[src/rtl/scan_slot_sync_if.sv]
// Scan chain bundle: clock, data, select and latch enable travelling slot to slot.
// master drives the chain downstream, slave receives it from upstream.
interface scan_slot_sync_if;
    logic scan_clk;
    logic scan_data;
    logic scan_select;
    logic scan_latch_en;

    modport master (
        output scan_clk,
        output scan_data,
        output scan_select,
        output scan_latch_en
    );

    modport slave (
        input scan_clk,
        input scan_data,
        input scan_select,
        input scan_latch_en
    );
endinterface

[src/rtl/scan_slot_sync.sv]
// Scan slot: oversamples the upstream scan chain in clk, shifts/loads, latches design inputs.
// Latency: scan clock rise -> shift update +2 clk, forwarded scan clock +3 clk; latch rise -> design_in +2 clk.
// Backpressure: none; scan levels must be held >= 3 clk, narrower pulses may be lost.
module scan_slot_sync #(
    parameter int NUM_IOS = 8,
    parameter int CNT_W   = 8
) (
    input  logic               clk,
    input  logic               reset,
    scan_slot_sync_if.slave    up,
    scan_slot_sync_if.master   dn,
    output logic [NUM_IOS-1:0] design_in,
    input  logic [NUM_IOS-1:0] design_out,
    output logic [CNT_W-1:0]   latch_count,
    output logic               frame_err
);

    localparam int            BW   = (NUM_IOS > 1) ? $clog2(NUM_IOS) : 1;
    localparam logic [BW-1:0] LAST = BW'(NUM_IOS - 1);

    logic clk_m, s_clk, s_clk_d;
    logic data_m, s_data;
    logic sel_m, s_sel, s_sel_d;
    logic latch_m, s_latch, s_latch_d;

    logic               clk_out_q;
    logic               sel_out_q;
    logic               latch_out_q;
    logic [NUM_IOS-1:0] shift;
    logic [BW-1:0]      bit_cnt;

    logic clk_rise;
    logic latch_rise;

    assign clk_rise   = s_clk & ~s_clk_d;
    assign latch_rise = s_latch & ~s_latch_d;

    // Forwarded clock comes from s_clk_d, one stage behind the shift update,
    // so the next slot always sees data settled a full clk before its clock edge.
    assign dn.scan_clk      = clk_out_q;
    assign dn.scan_data     = shift[NUM_IOS-1];
    assign dn.scan_select   = sel_out_q;
    assign dn.scan_latch_en = latch_out_q;

    always_ff @(posedge clk) begin
        if (reset) begin
            clk_m       <= 1'b0;
            s_clk       <= 1'b0;
            s_clk_d     <= 1'b0;
            data_m      <= 1'b0;
            s_data      <= 1'b0;
            sel_m       <= 1'b0;
            s_sel       <= 1'b0;
            s_sel_d     <= 1'b0;
            latch_m     <= 1'b0;
            s_latch     <= 1'b0;
            s_latch_d   <= 1'b0;
            clk_out_q   <= 1'b0;
            sel_out_q   <= 1'b0;
            latch_out_q <= 1'b0;
            shift       <= '0;
            bit_cnt     <= '0;
            design_in   <= '0;
            latch_count <= '0;
            frame_err   <= 1'b0;
        end else begin
            clk_m     <= up.scan_clk;
            s_clk     <= clk_m;
            s_clk_d   <= s_clk;
            data_m    <= up.scan_data;
            s_data    <= data_m;
            sel_m     <= up.scan_select;
            s_sel     <= sel_m;
            s_sel_d   <= s_sel;
            latch_m   <= up.scan_latch_en;
            s_latch   <= latch_m;
            s_latch_d <= s_latch;

            clk_out_q   <= s_clk_d;
            sel_out_q   <= s_sel_d;
            latch_out_q <= s_latch_d;

            if (clk_rise) begin
                if (s_sel) begin
                    shift   <= design_out;
                    bit_cnt <= '0;
                end else begin
                    shift   <= {shift[NUM_IOS-2:0], s_data};
                    bit_cnt <= (bit_cnt == LAST) ? '0 : bit_cnt + 1'b1;
                end
            end

            // Nonblocking reads give the pre-shift frame when both edges coincide.
            if (latch_rise) begin
                design_in <= shift;
                if (latch_count != '1) begin
                    latch_count <= latch_count + 1'b1;
                end
                if (bit_cnt != '0) begin
                    frame_err <= 1'b1;
                end
            end
        end
    end

endmodule
[src/flat_wrapper.sv]
// flat-port wrapper written by rule: the top's interface ports become plain ports
module scan_slot_sync_flat 
#(
    parameter int NUM_IOS = 8,
    parameter int CNT_W   = 8
)
  (clk, reset, design_in, design_out, latch_count, frame_err, up_scan_clk, up_scan_data, up_scan_select, up_scan_latch_en, dn_scan_clk, dn_scan_data, dn_scan_select, dn_scan_latch_en);
  scan_slot_sync_if up_i ();
  scan_slot_sync_if dn_i ();
  input  logic clk;
  input  logic reset;
  output logic [NUM_IOS-1:0] design_in;
  input  logic [NUM_IOS-1:0] design_out;
  output logic [CNT_W-1:0] latch_count;
  output logic frame_err;
  input wire logic [$bits(up_i.scan_clk)-1:0] up_scan_clk;
  input wire logic [$bits(up_i.scan_data)-1:0] up_scan_data;
  input wire logic [$bits(up_i.scan_select)-1:0] up_scan_select;
  input wire logic [$bits(up_i.scan_latch_en)-1:0] up_scan_latch_en;
  output wire logic [$bits(dn_i.scan_clk)-1:0] dn_scan_clk;
  output wire logic [$bits(dn_i.scan_data)-1:0] dn_scan_data;
  output wire logic [$bits(dn_i.scan_select)-1:0] dn_scan_select;
  output wire logic [$bits(dn_i.scan_latch_en)-1:0] dn_scan_latch_en;
  assign up_i.scan_clk = up_scan_clk;
  assign up_i.scan_data = up_scan_data;
  assign up_i.scan_select = up_scan_select;
  assign up_i.scan_latch_en = up_scan_latch_en;
  assign dn_scan_clk = dn_i.scan_clk;
  assign dn_scan_data = dn_i.scan_data;
  assign dn_scan_select = dn_i.scan_select;
  assign dn_scan_latch_en = dn_i.scan_latch_en;
  scan_slot_sync #(.NUM_IOS(NUM_IOS), .CNT_W(CNT_W)) u_core (.clk(clk), .reset(reset), .up(up_i), .dn(dn_i), .design_in(design_in), .design_out(design_out), .latch_count(latch_count), .frame_err(frame_err));
endmodule
[config.mk]
export PLATFORM = asap7
export DESIGN_NAME = scan_slot_sync_flat
export DESIGN_NICKNAME = d
export VERILOG_FILES = /design/src/rtl/scan_slot_sync_if.sv /design/src/rtl/scan_slot_sync.sv /design/src/flat_wrapper.sv
export SDC_FILE = /design/constraint.sdc
export NUM_CORES = 1
export LEC_CHECK = 0
export ABC_AREA = 1
export BUFFER_PORTS_ARGS = -buffer_cell BUFx2_ASAP7_75t_R
export CORE_UTILIZATION = 56
export CORNER = TC
export CTS_CLUSTER_DIAMETER = 25
export DETAILED_ROUTE_END_ITERATION = 12
export GPL_TIMING_DRIVEN = 0
export PLACE_DENSITY = 0.91
export REMOVE_ABC_BUFFERS = 1
export SLEW_MARGIN = 20
export SYNTH_ARGS = -nofsm -noshare
export SYNTH_HDL_FRONTEND = slang
export SYNTH_SLANG_ARGS = --single-unit
[constraint.sdc]
# times in ps, capacitances in fF
create_clock -name clk -period 275 [get_ports clk]
set_clock_uncertainty 20 [all_clocks]
set_input_delay 41.25 -clock clk [delete_from_list [all_inputs] [get_ports clk]]
set_output_delay 41.25 -clock clk [all_outputs]
set_load 1 [all_outputs]
After elaboration in Yosys (flattened, before gate mapping)
Index checks and enable logic that the tools add are counted.

storage, ports and cells
  flip-flop bits (word level) = 42
  output and inout bits = 21
  logic and storage cells = 33

operators by class
  add/subtract/negate cells = 2
  eq/ne operators = 2
  multiplexer cells = 3
  bitwise operators = 4
  reduce and logical (&&, ||, !) cells = 3

operators by type and width
  operator                                                        count
  8-bit by 1-bit adder with 8-bit output (second input constant)  1
  8-bit two-way mux                                               1
  8-bit inequality test (second input constant)                   1
  3-bit two-way mux                                               2
  2-bit AND reduction                                             2
  3-bit by 1-bit adder with 3-bit output (second input constant)  1
  3-bit == test (second input constant)                           1
  3-bit nonzero test                                              1
  1-bit AND                                                       2
  1-bit NOT                                                       2

Depth between registers and ports, before layout
Gate-level depths: netlist of run 1.

  depth in word-level cells = 3
  depth in mapped cells = 8
  gate-level depth less buffers = 7

Worst setup path after synthesis of run 1
OpenSTA, ideal clock, no wires.

  kind = reg-to-reg
  start = reg u_core.latch_count[3]
  end = reg u_core.latch_count[4]
  arrival = 180.8 ps
  slack = 53.8 ps
  stages on the path, launching flop included = 7
  period minus slack after synthesis = 221.2 ps
  path through = DFFHQNx1 -> NOR2x1 -> NAND2x2 -> INVx1 -> AND3x1 -> NOR2x1 -> NOR2x1

on the way
  cells in the longest elaborated chain, start to end = 2

ends and longest elaborated chain
  item                                                                            RTL line              text
  start: declaration                                                              scan_slot_sync.sv:14  output logic [CNT_W-1:0] latch_count,
  start signal: assignment                                                        scan_slot_sync.sv:97  latch_count <= latch_count + 1'b1;
  branches (longest 2 deep; another with 8-bit by 1-bit adder with 8-bit output)  --

Parallel ways; which one is timed is not known.
A chain may end at the register's enable or synchronous reset.

Worst setup path in the final report of run 1
  start = reg u_core.s_latch
  end = reg u_core.latch_count[1]

on the way
  cells in the longest elaborated chain, start to end = 2

ends and longest elaborated chain
  item                                  RTL line              text
  start: declaration                    scan_slot_sync.sv:24  logic latch_m, s_latch, s_latch_d;
  start signal: assignment              scan_slot_sync.sv:76  s_latch <= latch_m;
  1-bit AND                             scan_slot_sync.sv:36  assign latch_rise = s_latch & ~s_latch_d;
  2-bit AND reduction (no source line)  --

No other way between the ends.

==> results by group, run 1 <==
Critical path
  – CP max stage delay: 66 ps
  – Slowest CP cell: DFFHQNx1
  – CP cell instances: INVx2, NAND2x2, INVx2, OAI21x1, OR2x2, AOI21x1
  – WS Path Type: reg -> reg
  – Critical Path AT: roughly 280 ps
  – CP endpoint kind: flip-flop
  – Startpoint types: flip-flop
  – Most used cell, CP: INVx2
  – Crit path required time: between 200 and 300 ps
  – Crit Path Max Fanout: 11

Placement
  – DP HPWL: 295 um
  – Gpl congestion: 0.487
  – I/O Buffers: 34

Synthesis
  – Largest cells by area after synthesis: DFFHQNx1, OA21x2, NOR2x1
  – Yosys top cell area share: 0.454
  – Yosys top cell by area: DFFHQNx1
  – Syn avg cell area: 0.132 um^2
  – Seq/Total Area, Yosys: 0.454
  – Mapped Cells: between 200 and 250
  – Netlist cell types: 27
  – Yosys Warn Count: 1
  – FF+latch count, synth: 42
  – Syn Std Cell Area: 27.0 um^2

Floorplan
  – Ports: 35
  – Starting Density: 0.578
  – Rows: 25
  – Core ar.: 46.7 um^2
  – Die width: 8.94 um
  – Die footprint: 80.0 um^2
  – Die Span Y: about 8.9 um

Clock tree
  – Inserted Clock Buffers: 5
  – Clk root buf: BUFx2
  – H-tree depth: 2
  – Clk pin slew, worst setup/hold paths: 42 ps
  – Total clock sinks: 42
  – CTS tree: built
  – PostCTS Resize Cnt: 0
  – Clock Latency Late Sink: 55 ps
  – Clk buf depth: 2

Pwr
  – Fraction of power consumed by the clock network: 0.355
  – Pint: between 0.2 and 0.3 mW
  – Maximum vdd drop: 0.00266 V
  – Power per Cell Area: 10,500 nW/um^2
  – Sequential share of power: 0.554
  – Sw Share: 0.231
  – Pleak: 29.3 nW
  – Gate power share: 0.091
  – P_sw: 0.0781 mW

Route
  – Routed Antenna Nets: 0
  – Routed wl M3: 204 um
  – Drt total wl: 408 um
  – Initial DRC count: 18
  – DR WL M4: 29 um
  – DR DRC count: 0
  – Via density: ~5.6
  – Wirelength per Cell: 1.33 um
  – Total number of vias: about 1.7k
  – Wl on M2: 152 um
  – DRT Pass-1 Iters: 2

STA
  – Fin. Hold Viols: 0
  – Period utilization: 0.934
  – Setup Viol. Count Final: 0
  – WHS: 7.27 ps
  – Fmax: 3900 MHz
  – Worst slew margin: 0.653
  – Max-slew violations: 0
  – Setup TNS: 0 ps
  – Post-route minimum period: 257 ps
  – RSZ-0062 raised after global routing: false
  – Measured slew at the worst slew-check pin: 111 ps

Final layout
  – Post-layout nets: 269
  – Post-layout util: 0.691
  – Synth-to-Final Area Change: 19.4%
  – # diodes: 0
  – Share of cells above drive strength 1: 0.438

Global route
  – Gr busiest metal: M3
  – First-pass GRT wire length: 702 um
  – Largest net degree at the start of global routing: 27
  – Vias in the first global route: between 1.5k and 2k
  – Grt ovf: 0
  – Grt M2 use: 0.141
  – M3 Use GR: 0.148
  – Overall global routing resource usage: 0.0700
  – Grt M4 use: 0.0241

Status
  – Outcome: finished clean

Hold path
  – Worst Hold Class: in -> reg

Run
  – Max-Cap Viols: 0
==> cell usage in the layout (no fill, tap or decap) <==
cell	instances
INVx1	33
AO21x1	6
INVx2	6
AND3x1	7
OR4x1	1
OR3x1	3
AOI21x1	6
NAND2x2	7
OR2x2	1
AND2x4	1
OA211x2	1
INVx3	1
NOR3x1	2
AOI22x1	1
BUFx24	1
NAND3x1	1
AND4x1	1
OAI21x1	7
XOR2x2	1
NOR2x2	4
NOR2x1	24
INVx8	1
BUFx2	56
DFFHQNx1	42
NAND2x1	10
AND2x2	8
OA21x2	24
==> routing by layer <==
metal,share of wire,vias to the layer above
M7,0,-
M6,0,0
M5,0.051,0
M4,0.071,26
M3,0.50,73
M2,0.37,895
M1,-,731
==> state kept, by name, indices dropped and copies added (netlist names) <==
register / cells
u_core.s_data: 1
u_core.bit_cnt: 3
u_core.shift: 8
u_core.s_latch_d: 1
u_core.dn.scan_clk: 1
u_core.design_in: 8
u_core.data_m: 1
u_core.latch_count: 8
u_core.s_sel_d: 1
u_core.dn.scan_latch_en: 1
u_core.frame_err: 1
u_core.dn.scan_select: 1
u_core.clk_m: 1
u_core.s_sel: 1
u_core.s_clk: 1
u_core.latch_m: 1
u_core.s_clk_d: 1
u_core.s_latch: 1
u_core.sel_m: 1
==> layout make-up <==
cell class              count  area, um^2
repair buffers             50        3.65
clock buffers               7       0.875
multi-input cells         116        12.0
flip-flops and latches     42        12.2
inverters                  40        1.94
fillers                   250        14.4
clock inverters             1      0.0729
well taps                  50        1.46
==> cells in the mapped netlist (all sizes together) <==
cell	instances
AND2	9
AND3	7
AND4	1
AO21	6
AOI21	6
AOI22	1
BUF	7
DFFHQN	42
INV	40
NAND2	17
NAND3	1
NOR2	28
NOR3	2
OA21	24
OA211	1
OAI21	7
OR2	1
OR3	3
OR4	1
XOR2	1
==> metrics by stage <==
step	cells	setup slack (ps)	power, mW	area, um^2
floorplan	198	44.6	0.213	26.2
global placement	282	27.3	0.222	30.1
detailed placement	282	25.0	0.222	30.1
CTS	304	19.6	0.338	32.1
global route	306	6.87	0.345	32.2
finish	306	18.3	0.337	32.2
==> cell families after synthesis <==
group           Yosys count  synth area share
compound gates           45             0.176
simple gates             70             0.262
buf+inv                  47             0.102
xor+xnor                  1           0.00594
flops                    42             0.454
==> worst paths after layout <==
path / start / endpoint / slack (ps) / depth (start not counted)
min: reset / u_core.s_latch / 7 / 2
max: u_core.s_latch / u_core.latch_count[1] / 18 / 6
max reg2reg: u_core.s_latch / u_core.latch_count[1] / 18 / 6
min reg2reg: u_core.data_m / u_core.s_data / 28 / 1
==> critical path, delay by kind of cell, from the launching register on <==
kind,cells,cell delay [ps]
flip-flops,1,66
AND/OR/NAND/NOR,2,58
buffers and inverters,2,49
AO/OA/AOI/OAI,2,45
==> timing repair <==
| action | in CTS | in global routing |
|---|---|---|
| hold buffers | 14 | 2 |
| setup buffers | 0 | 0 |
| endpoints found under the hold margin | 10 | 2 |
==> power by group through the flow <==
stage / clock, mW / sequential [mW] / combinational [mW]
3_3_place_gp: 0 / 0.195 / 0.0268
2_1_floorplan: 0 / 0.195 / 0.0176
4_1_cts: 0.121 / 0.187 / 0.0304
6_report: 0.120 / 0.187 / 0.0307
5_1_grt: 0.126 / 0.187 / 0.0323
3_5_place_dp: 0 / 0.195 / 0.0270
Note: power is estimated with default switching activity, not from simulation.
==> inputs of run 2 (changes only) <==
CAP_MARGIN = 20   (was default)
PLACE_DENSITY = 0.85   (was 0.91)
==> results by group, run 2 (synthesized netlist as in run 1, its figures left out) <==
Floorplan
  – Starting Density: 0.578 (unchanged)
  – Die footprint: 80.0 um^2 (unchanged)
  – Rows: 25 (unchanged)
  – Die Span Y: 8.94 um (unchanged)
  – Ports: 35 (unchanged)
  – Core ar.: 46.7 um^2 (unchanged)
  – Die width: 8.94 um (unchanged)

Pwr
  – PnR Total Power: 0.301 mW (-11%)
  – Power per Cell Area: 9460 nW/um^2 (-9.6%)
  – Pleak: 28.6 nW (-2.2%)
  – Maximum vdd drop: 0.00239 V (-10%)

STA
  – Post-route minimum period: 250 ps (-7.21 ps)
  – Max-slew violations: 0 (unchanged)
  – WHS: 9.61 ps (+2.34 ps)
  – RSZ-0062 raised after global routing: false
  – Measured slew at the worst slew-check pin: 114 ps (+2.85 ps)
  – Final worst slack: 25.5 ps (+7.21 ps)
  – Fin. Hold Viols: 0 (unchanged)
  – Setup Viol. Count Final: 0 (unchanged)
  – Worst slew margin: 0.644 (-0.00891)
  – Period utilization: 0.907 (-0.0262)
  – Setup TNS: 0 ps (unchanged)
  – Fmax: 4010 MHz (+2.9%)

Placement
  – I/O Buffers: 34 (unchanged)
  – Gpl congestion: 0.494 (+1.4%)
  – DP HPWL: 282 um (-4.5%)
  – DP Cell Count: 282 (unchanged)
  – Placed instance area: 30.1 um^2 (unchanged)
  – Placement Setup Slack: 28.3 ps (+3.36 ps)

Hold path
  – Worst Hold Class: in -> reg

Critical path
  – Critical Path AT: 270 ps (-6 ps)
  – WS Path Type: reg -> reg
  – Crit path required time: 296 ps (about the same)
  – Critical path startpoint: u_core.s_latch
  – R2r setup slk: 25 ps (+7 ps)
  – R2R depth: 6 (unchanged)
  – CP endpoint kind: flip-flop
  – Crit Path Max Fanout: 11 (unchanged)
  – Startpoint types: flip-flop
  – Worst Setup EP: u_core.latch_count[1]
  – Reg2reg end: u_core.latch_count[1]
  – Reg-to-reg critical path startpoint: u_core.s_latch

Route
  – Total number of vias: 1,704 (-1.2%)
  – DR DRC count: 0 (unchanged)
  – Wirelength per Cell: 1.27 um (-4.4%)
  – Drt total wl: 390 um (-4.4%)
  – DRT Pass-1 Iters: 4 (+2)
  – Routed Antenna Nets: 0 (unchanged)
  – Initial DRC count: 34 (+16)
  – Via density: 5.57 (-1.2%)

Global route
  – Largest net degree at the start of global routing: 27 (unchanged)
  – First-pass GRT wire length: 656 um (-6.6%)
  – Grt ovf: 0 (unchanged)
  – Overall global routing resource usage: 0.0667 (-0.00322)
  – Vias in the first global route: 1,597 (-4.8%)

Final layout
  – Non-filler cells, final: 306 (unchanged)
  – Post-layout nets: 269 (unchanged)
  – Final instance area: 31.9 um^2 (-1.1%)
  – Synth-to-Final Area Change: 18.0%
  – Top flop regs: u_core.design_in x8, u_core.latch_count x8, u_core.shift x8
  – Post-layout util: 0.683 (-0.00781)
  – Share of cells above drive strength 1: 0.438 (unchanged)
  – # diodes: 0 (unchanged)
  – Most frequent cells in the layout: BUFx2, DFFHQNx1, INVx1
  – Commonest non-fill, non-tap cell in the layout: BUFx2

Clock tree
  – Setup bufs post-CTS: 0 (unchanged)
  – Clk root buf: BUFx2
  – CTS tree: built
  – Clock Latency Late Sink: 54 ps (about the same)
  – Clk buf depth: 2 (unchanged)
  – H-tree depth: 2 (unchanged)
  – Clk pin slew, worst setup/hold paths: 36 ps (-6 ps)
  – Total clock sinks: 42 (unchanged)
  – Inserted Clock Buffers: 5 (unchanged)

Status
  – Outcome: finished clean

Run
  – Max-Cap Viols: 0 (unchanged)
-- run 2: worst min-delay path by stage --
stage	from	endpoint	cells after the start
finish	reset	u_core.shift[4]	2
global route	reset	u_core.shift[4]	2
CTS	reset	u_core.shift[4]	2
detailed placement	u_core.clk_m	u_core.s_clk	1
global placement	u_core.sel_m	u_core.s_sel	1
floorplan	reset	u_core.shift[2]	1
-- run 2: timing repair --
| item | CTS | global route |
|---|---|---|
| resized for setup | 0 | 0 |
| endpoints found under the setup margin | 0 | 0 |
| hold buffers | 16 | 0 |
| endpoints found under the hold margin | 12 | 0 |
-- run 2: power by group --
part	internal, mW	leakage, nW	switching [mW]
clock	0.0271	0.554	0.0565
combinational	0.0152	18.8	0.0155
sequential	0.185	9.30	0.00259
-- run 2: layout make-up --
cell class	instances	area, um^2
Clock buffer	7	0.510
Clock inverter	1	0.0729
Fill cell	236	14.8
Inverter	40	1.94
Multi-Input combinational cell	116	12.0
Sequential cell	42	12.2
Tap cell	50	1.46
Timing Repair Buffer	50	3.65
-- run 2: critical path, cell delays in order, from the launching register on --
cell	delay (ps)
DFFHQNx1	65
INVx2	15
NAND2x2	22
INVx2	33
OAI21x1	31
OR2x2	35
AOI21x1	13
-- run 2: routing by layer --
layer / track usage / vias to the layer above / routed length [um] / share of wire
M7: 0 / - / 0 / 0
M6: 0 / 0 / 0 / 0
M5: 0.0313 / 2 / 19 / 0.049
M4: 0.0336 / 27 / 35 / 0.090
M3: 0.126 / 72 / 182 / 0.47
M2: 0.138 / 872 / 153 / 0.39
M1: - / 731 / - / -
==> inputs of run 3 (changes only) <==
ABC_AREA = default   (was 1)
CAP_MARGIN = default   (was 20)
CORE_UTILIZATION = 55   (was 56)
PLACE_DENSITY = 0.84   (was 0.85)
==> results by group, run 3 <==
Status
  – Outcome: finished clean

STA
  – Fmax: 4110 MHz (+2.4%)
  – Final worst slack: 31.5 ps (+5.96 ps)
  – RSZ-0062 raised after global routing: false
  – Setup Viol. Count Final: 0 (unchanged)
  – Max-slew violations: 0 (unchanged)
  – Setup TNS: 0 ps (unchanged)
  – Period utilization: 0.886 (-0.0217)
  – Post-route minimum period: 244 ps (-5.96 ps)
  – Fin. Hold Viols: 0 (unchanged)
  – Worst slew margin: 0.556 (-0.0875)
  – Measured slew at the worst slew-check pin: 142 ps (+28.0 ps)
  – WHS: 4.69 ps (-4.92 ps)

Clock tree
  – Setup bufs post-CTS: 0 (unchanged)
  – Clk pin slew, worst setup/hold paths: 37 ps (about the same)
  – PostCTS Resize Cnt: 0 (unchanged)
  – Clk buf depth: 2 (unchanged)
  – Clock Latency Late Sink: 53 ps (about the same)
  – Total clock sinks: 42 (unchanged)
  – Inserted Clock Buffers: 5 (unchanged)
  – CTS Hold Bufs: 8 (-8)
  – CTS tree: built
  – Clk root buf: BUFx2
  – H-tree depth: 2 (unchanged)

Critical path
  – Worst path top cell family by delay: simple AND/OR/NAND/NOR gates
  – Crit Path Max Fanout: 5 (-6)
  – CP cell instances: OR3x1, OR4x1, OR3x1, AOI21x1
  – Startpoint types: flip-flop
  – Most used cell, CP: OR3x1
  – Slowest CP cell: DFFHQNx1
  – WS Path Type: reg -> reg
  – Buf/Inv on CP: 0 (-2)
  – CP endpoint kind: flip-flop
  – Crit path required time: 297 ps (about the same)
  – CP max stage delay: 70 ps (+6 ps)
  – Critical Path AT: 265 ps (-5 ps)

Synthesis
  – Mapped Cells: 181 (-12%)
  – Asr flop ratio synth: 0 (unchanged)
  – Yosys Warn Count: 1 (unchanged)
  – Syn avg cell area: 0.137 um^2 (+3.9%)
  – Largest cells by area after synthesis: DFFHQNx1, OA211x2, AOI211x1
  – Most frequent cells after synthesis: DFFHQNx1, INVx1, OA211x2
  – FF+latch count, synth: 42 (unchanged)
  – Netlist cell types: 21 (-22%)
  – Top_reg_cell synth: DFFHQNx1
  – Syn Std Cell Area: 24.8 um^2 (-8.3%)
  – Yosys top cell by area: DFFHQNx1
  – Top-count cell post-synth: DFFHQNx1
  – Yosys top cell area share: 0.495 (+0.0409)
  – Seq/Total Area, Yosys: 0.495 (+0.0409)

Final layout
  – Commonest non-fill, non-tap cell in the layout: BUFx2
  – Synth-to-Final Area Change: 17.4%
  – Most frequent cells in the layout: BUFx2, DFFHQNx1, INVx1
  – Final instance area: 29.1 um^2 (-8.7%)
  – Non-filler cells, final: 269 (-12%)
  – # diodes: 0 (unchanged)
  – Post-layout util: 0.675 (-0.00734)
  – Top flop regs: u_core.design_in x8, u_core.latch_count x8, u_core.shift x8
  – Post-layout nets: 235 (-13%)
  – Share of cells above drive strength 1: 0.367 (-0.0710)

Placement
  – DP Cell Count: 254 (-9.9%)
  – Placed instance area: 27.9 um^2 (-7.2%)
  – DP HPWL: 291 um (+3.1%)
  – Gpl congestion: 0.534 (+8.1%)
  – Placement Setup Slack: -22.8 ps (-51.1 ps)
  – I/O Buffers: 34 (unchanged)

Run
  – Max-Cap Viols: 0 (unchanged)

Global route
  – Largest net degree at the start of global routing: 26 (-3.7%)
  – Overall global routing resource usage: 0.0669 (+0.000173)
  – Grt ovf: 0 (unchanged)
  – First-pass GRT wire length: 668 um (+1.8%)
  – Vias in the first global route: 1,612 (+0.94%)

Floorplan
  – Starting Density: 0.575 (-0.00324)
  – Die footprint: 75.8 um^2 (-5.1%)
  – Rows: 24 (-4.0%)
  – Ports: 35 (unchanged)
  – Core ar.: 43.0 um^2 (-7.7%)
  – Die width: 8.71 um (-2.6%)
  – Die Span Y: 8.71 um (-2.6%)

Route
  – Wirelength per Cell: 1.46 um (+14%)
  – Routed wl M3: 200 um (+9.9%)
  – Total number of vias: 1,587 (-6.9%)
  – Max Used Layer: M5
  – Wl on M2: 151 um (-1.3%)
  – Initial DRC count: 11 (-68%)
  – DR WL M4: 29 um (-17%)
  – DRT Pass-1 Iters: 4 (unchanged)
  – Routed Antenna Nets: 0 (unchanged)
  – Drt total wl: 392 um (+0.51%)
  – Via density: 5.90 (+5.9%)
  – DR DRC count: 0 (unchanged)

Pwr
  – PnR Total Power: 0.303 mW (+0.38%)
  – Power per Cell Area: 10,400 nW/um^2 (+10%)
  – Pleak: 25.0 nW (-12%)
  – Maximum vdd drop: 0.00301 V (+26%)

Hold path
  – Worst Hold Class: in -> reg
==> run 3: final timing paths <==
kind	startpoint	end	slack, ps	cells after the start
worst max register to register	u_core.latch_count[4]	u_core.latch_count[7]	31	4
worst min-delay path	design_out[5]	u_core.shift[5]	5	4
worst max-delay path	u_core.latch_count[4]	u_core.latch_count[7]	31	4
worst min register to register	u_core.data_m	u_core.s_data	25	1
==> run 3: layout make-up <==
class                   count  area (um^2)
clock buffers               6        0.481
clock inverters             1       0.0729
fillers                   224         14.0
inverters                  30         1.33
multi-input cells         100         10.5
flip-flops and latches     42         12.2
repair buffers             42         3.06
well taps                  48         1.40
==> run 3: routing by layer <==
layer,GRT usage,vias to the layer above
M6,0,0
M5,0.0204,0
M1,-,677
M7,0,-
M3,0.141,72
M4,0.0330,20
M2,0.130,818
==> run 3: logic make-up after synthesis <==
family                 Yosys count  synth area share
AO/OA/AOI/OAI                   44             0.220
buffers and inverters           39            0.0819
flip-flops                      42             0.495
AND/OR/NAND/NOR                 56             0.203
==> run 3: report_power, final <==
group	leakage [nW]	total, mW	switching [mW]	internal, mW
Sequential	9.33	0.191	0.00459	0.187
Clock	0.554	0.0828	0.0560	0.0268
Combinational	15.2	0.0286	0.0143	0.0143
==> run 3: tightest hold or removal path, delay by kind of cell <==
| kind | cells | cell delay, ps |
|---|---|---|
| AOI/OAI and AO/OA | 2 | 32 |
| buffers and inverters | 1 | 16 |
| and+or+nand+nor | 1 | 8 |
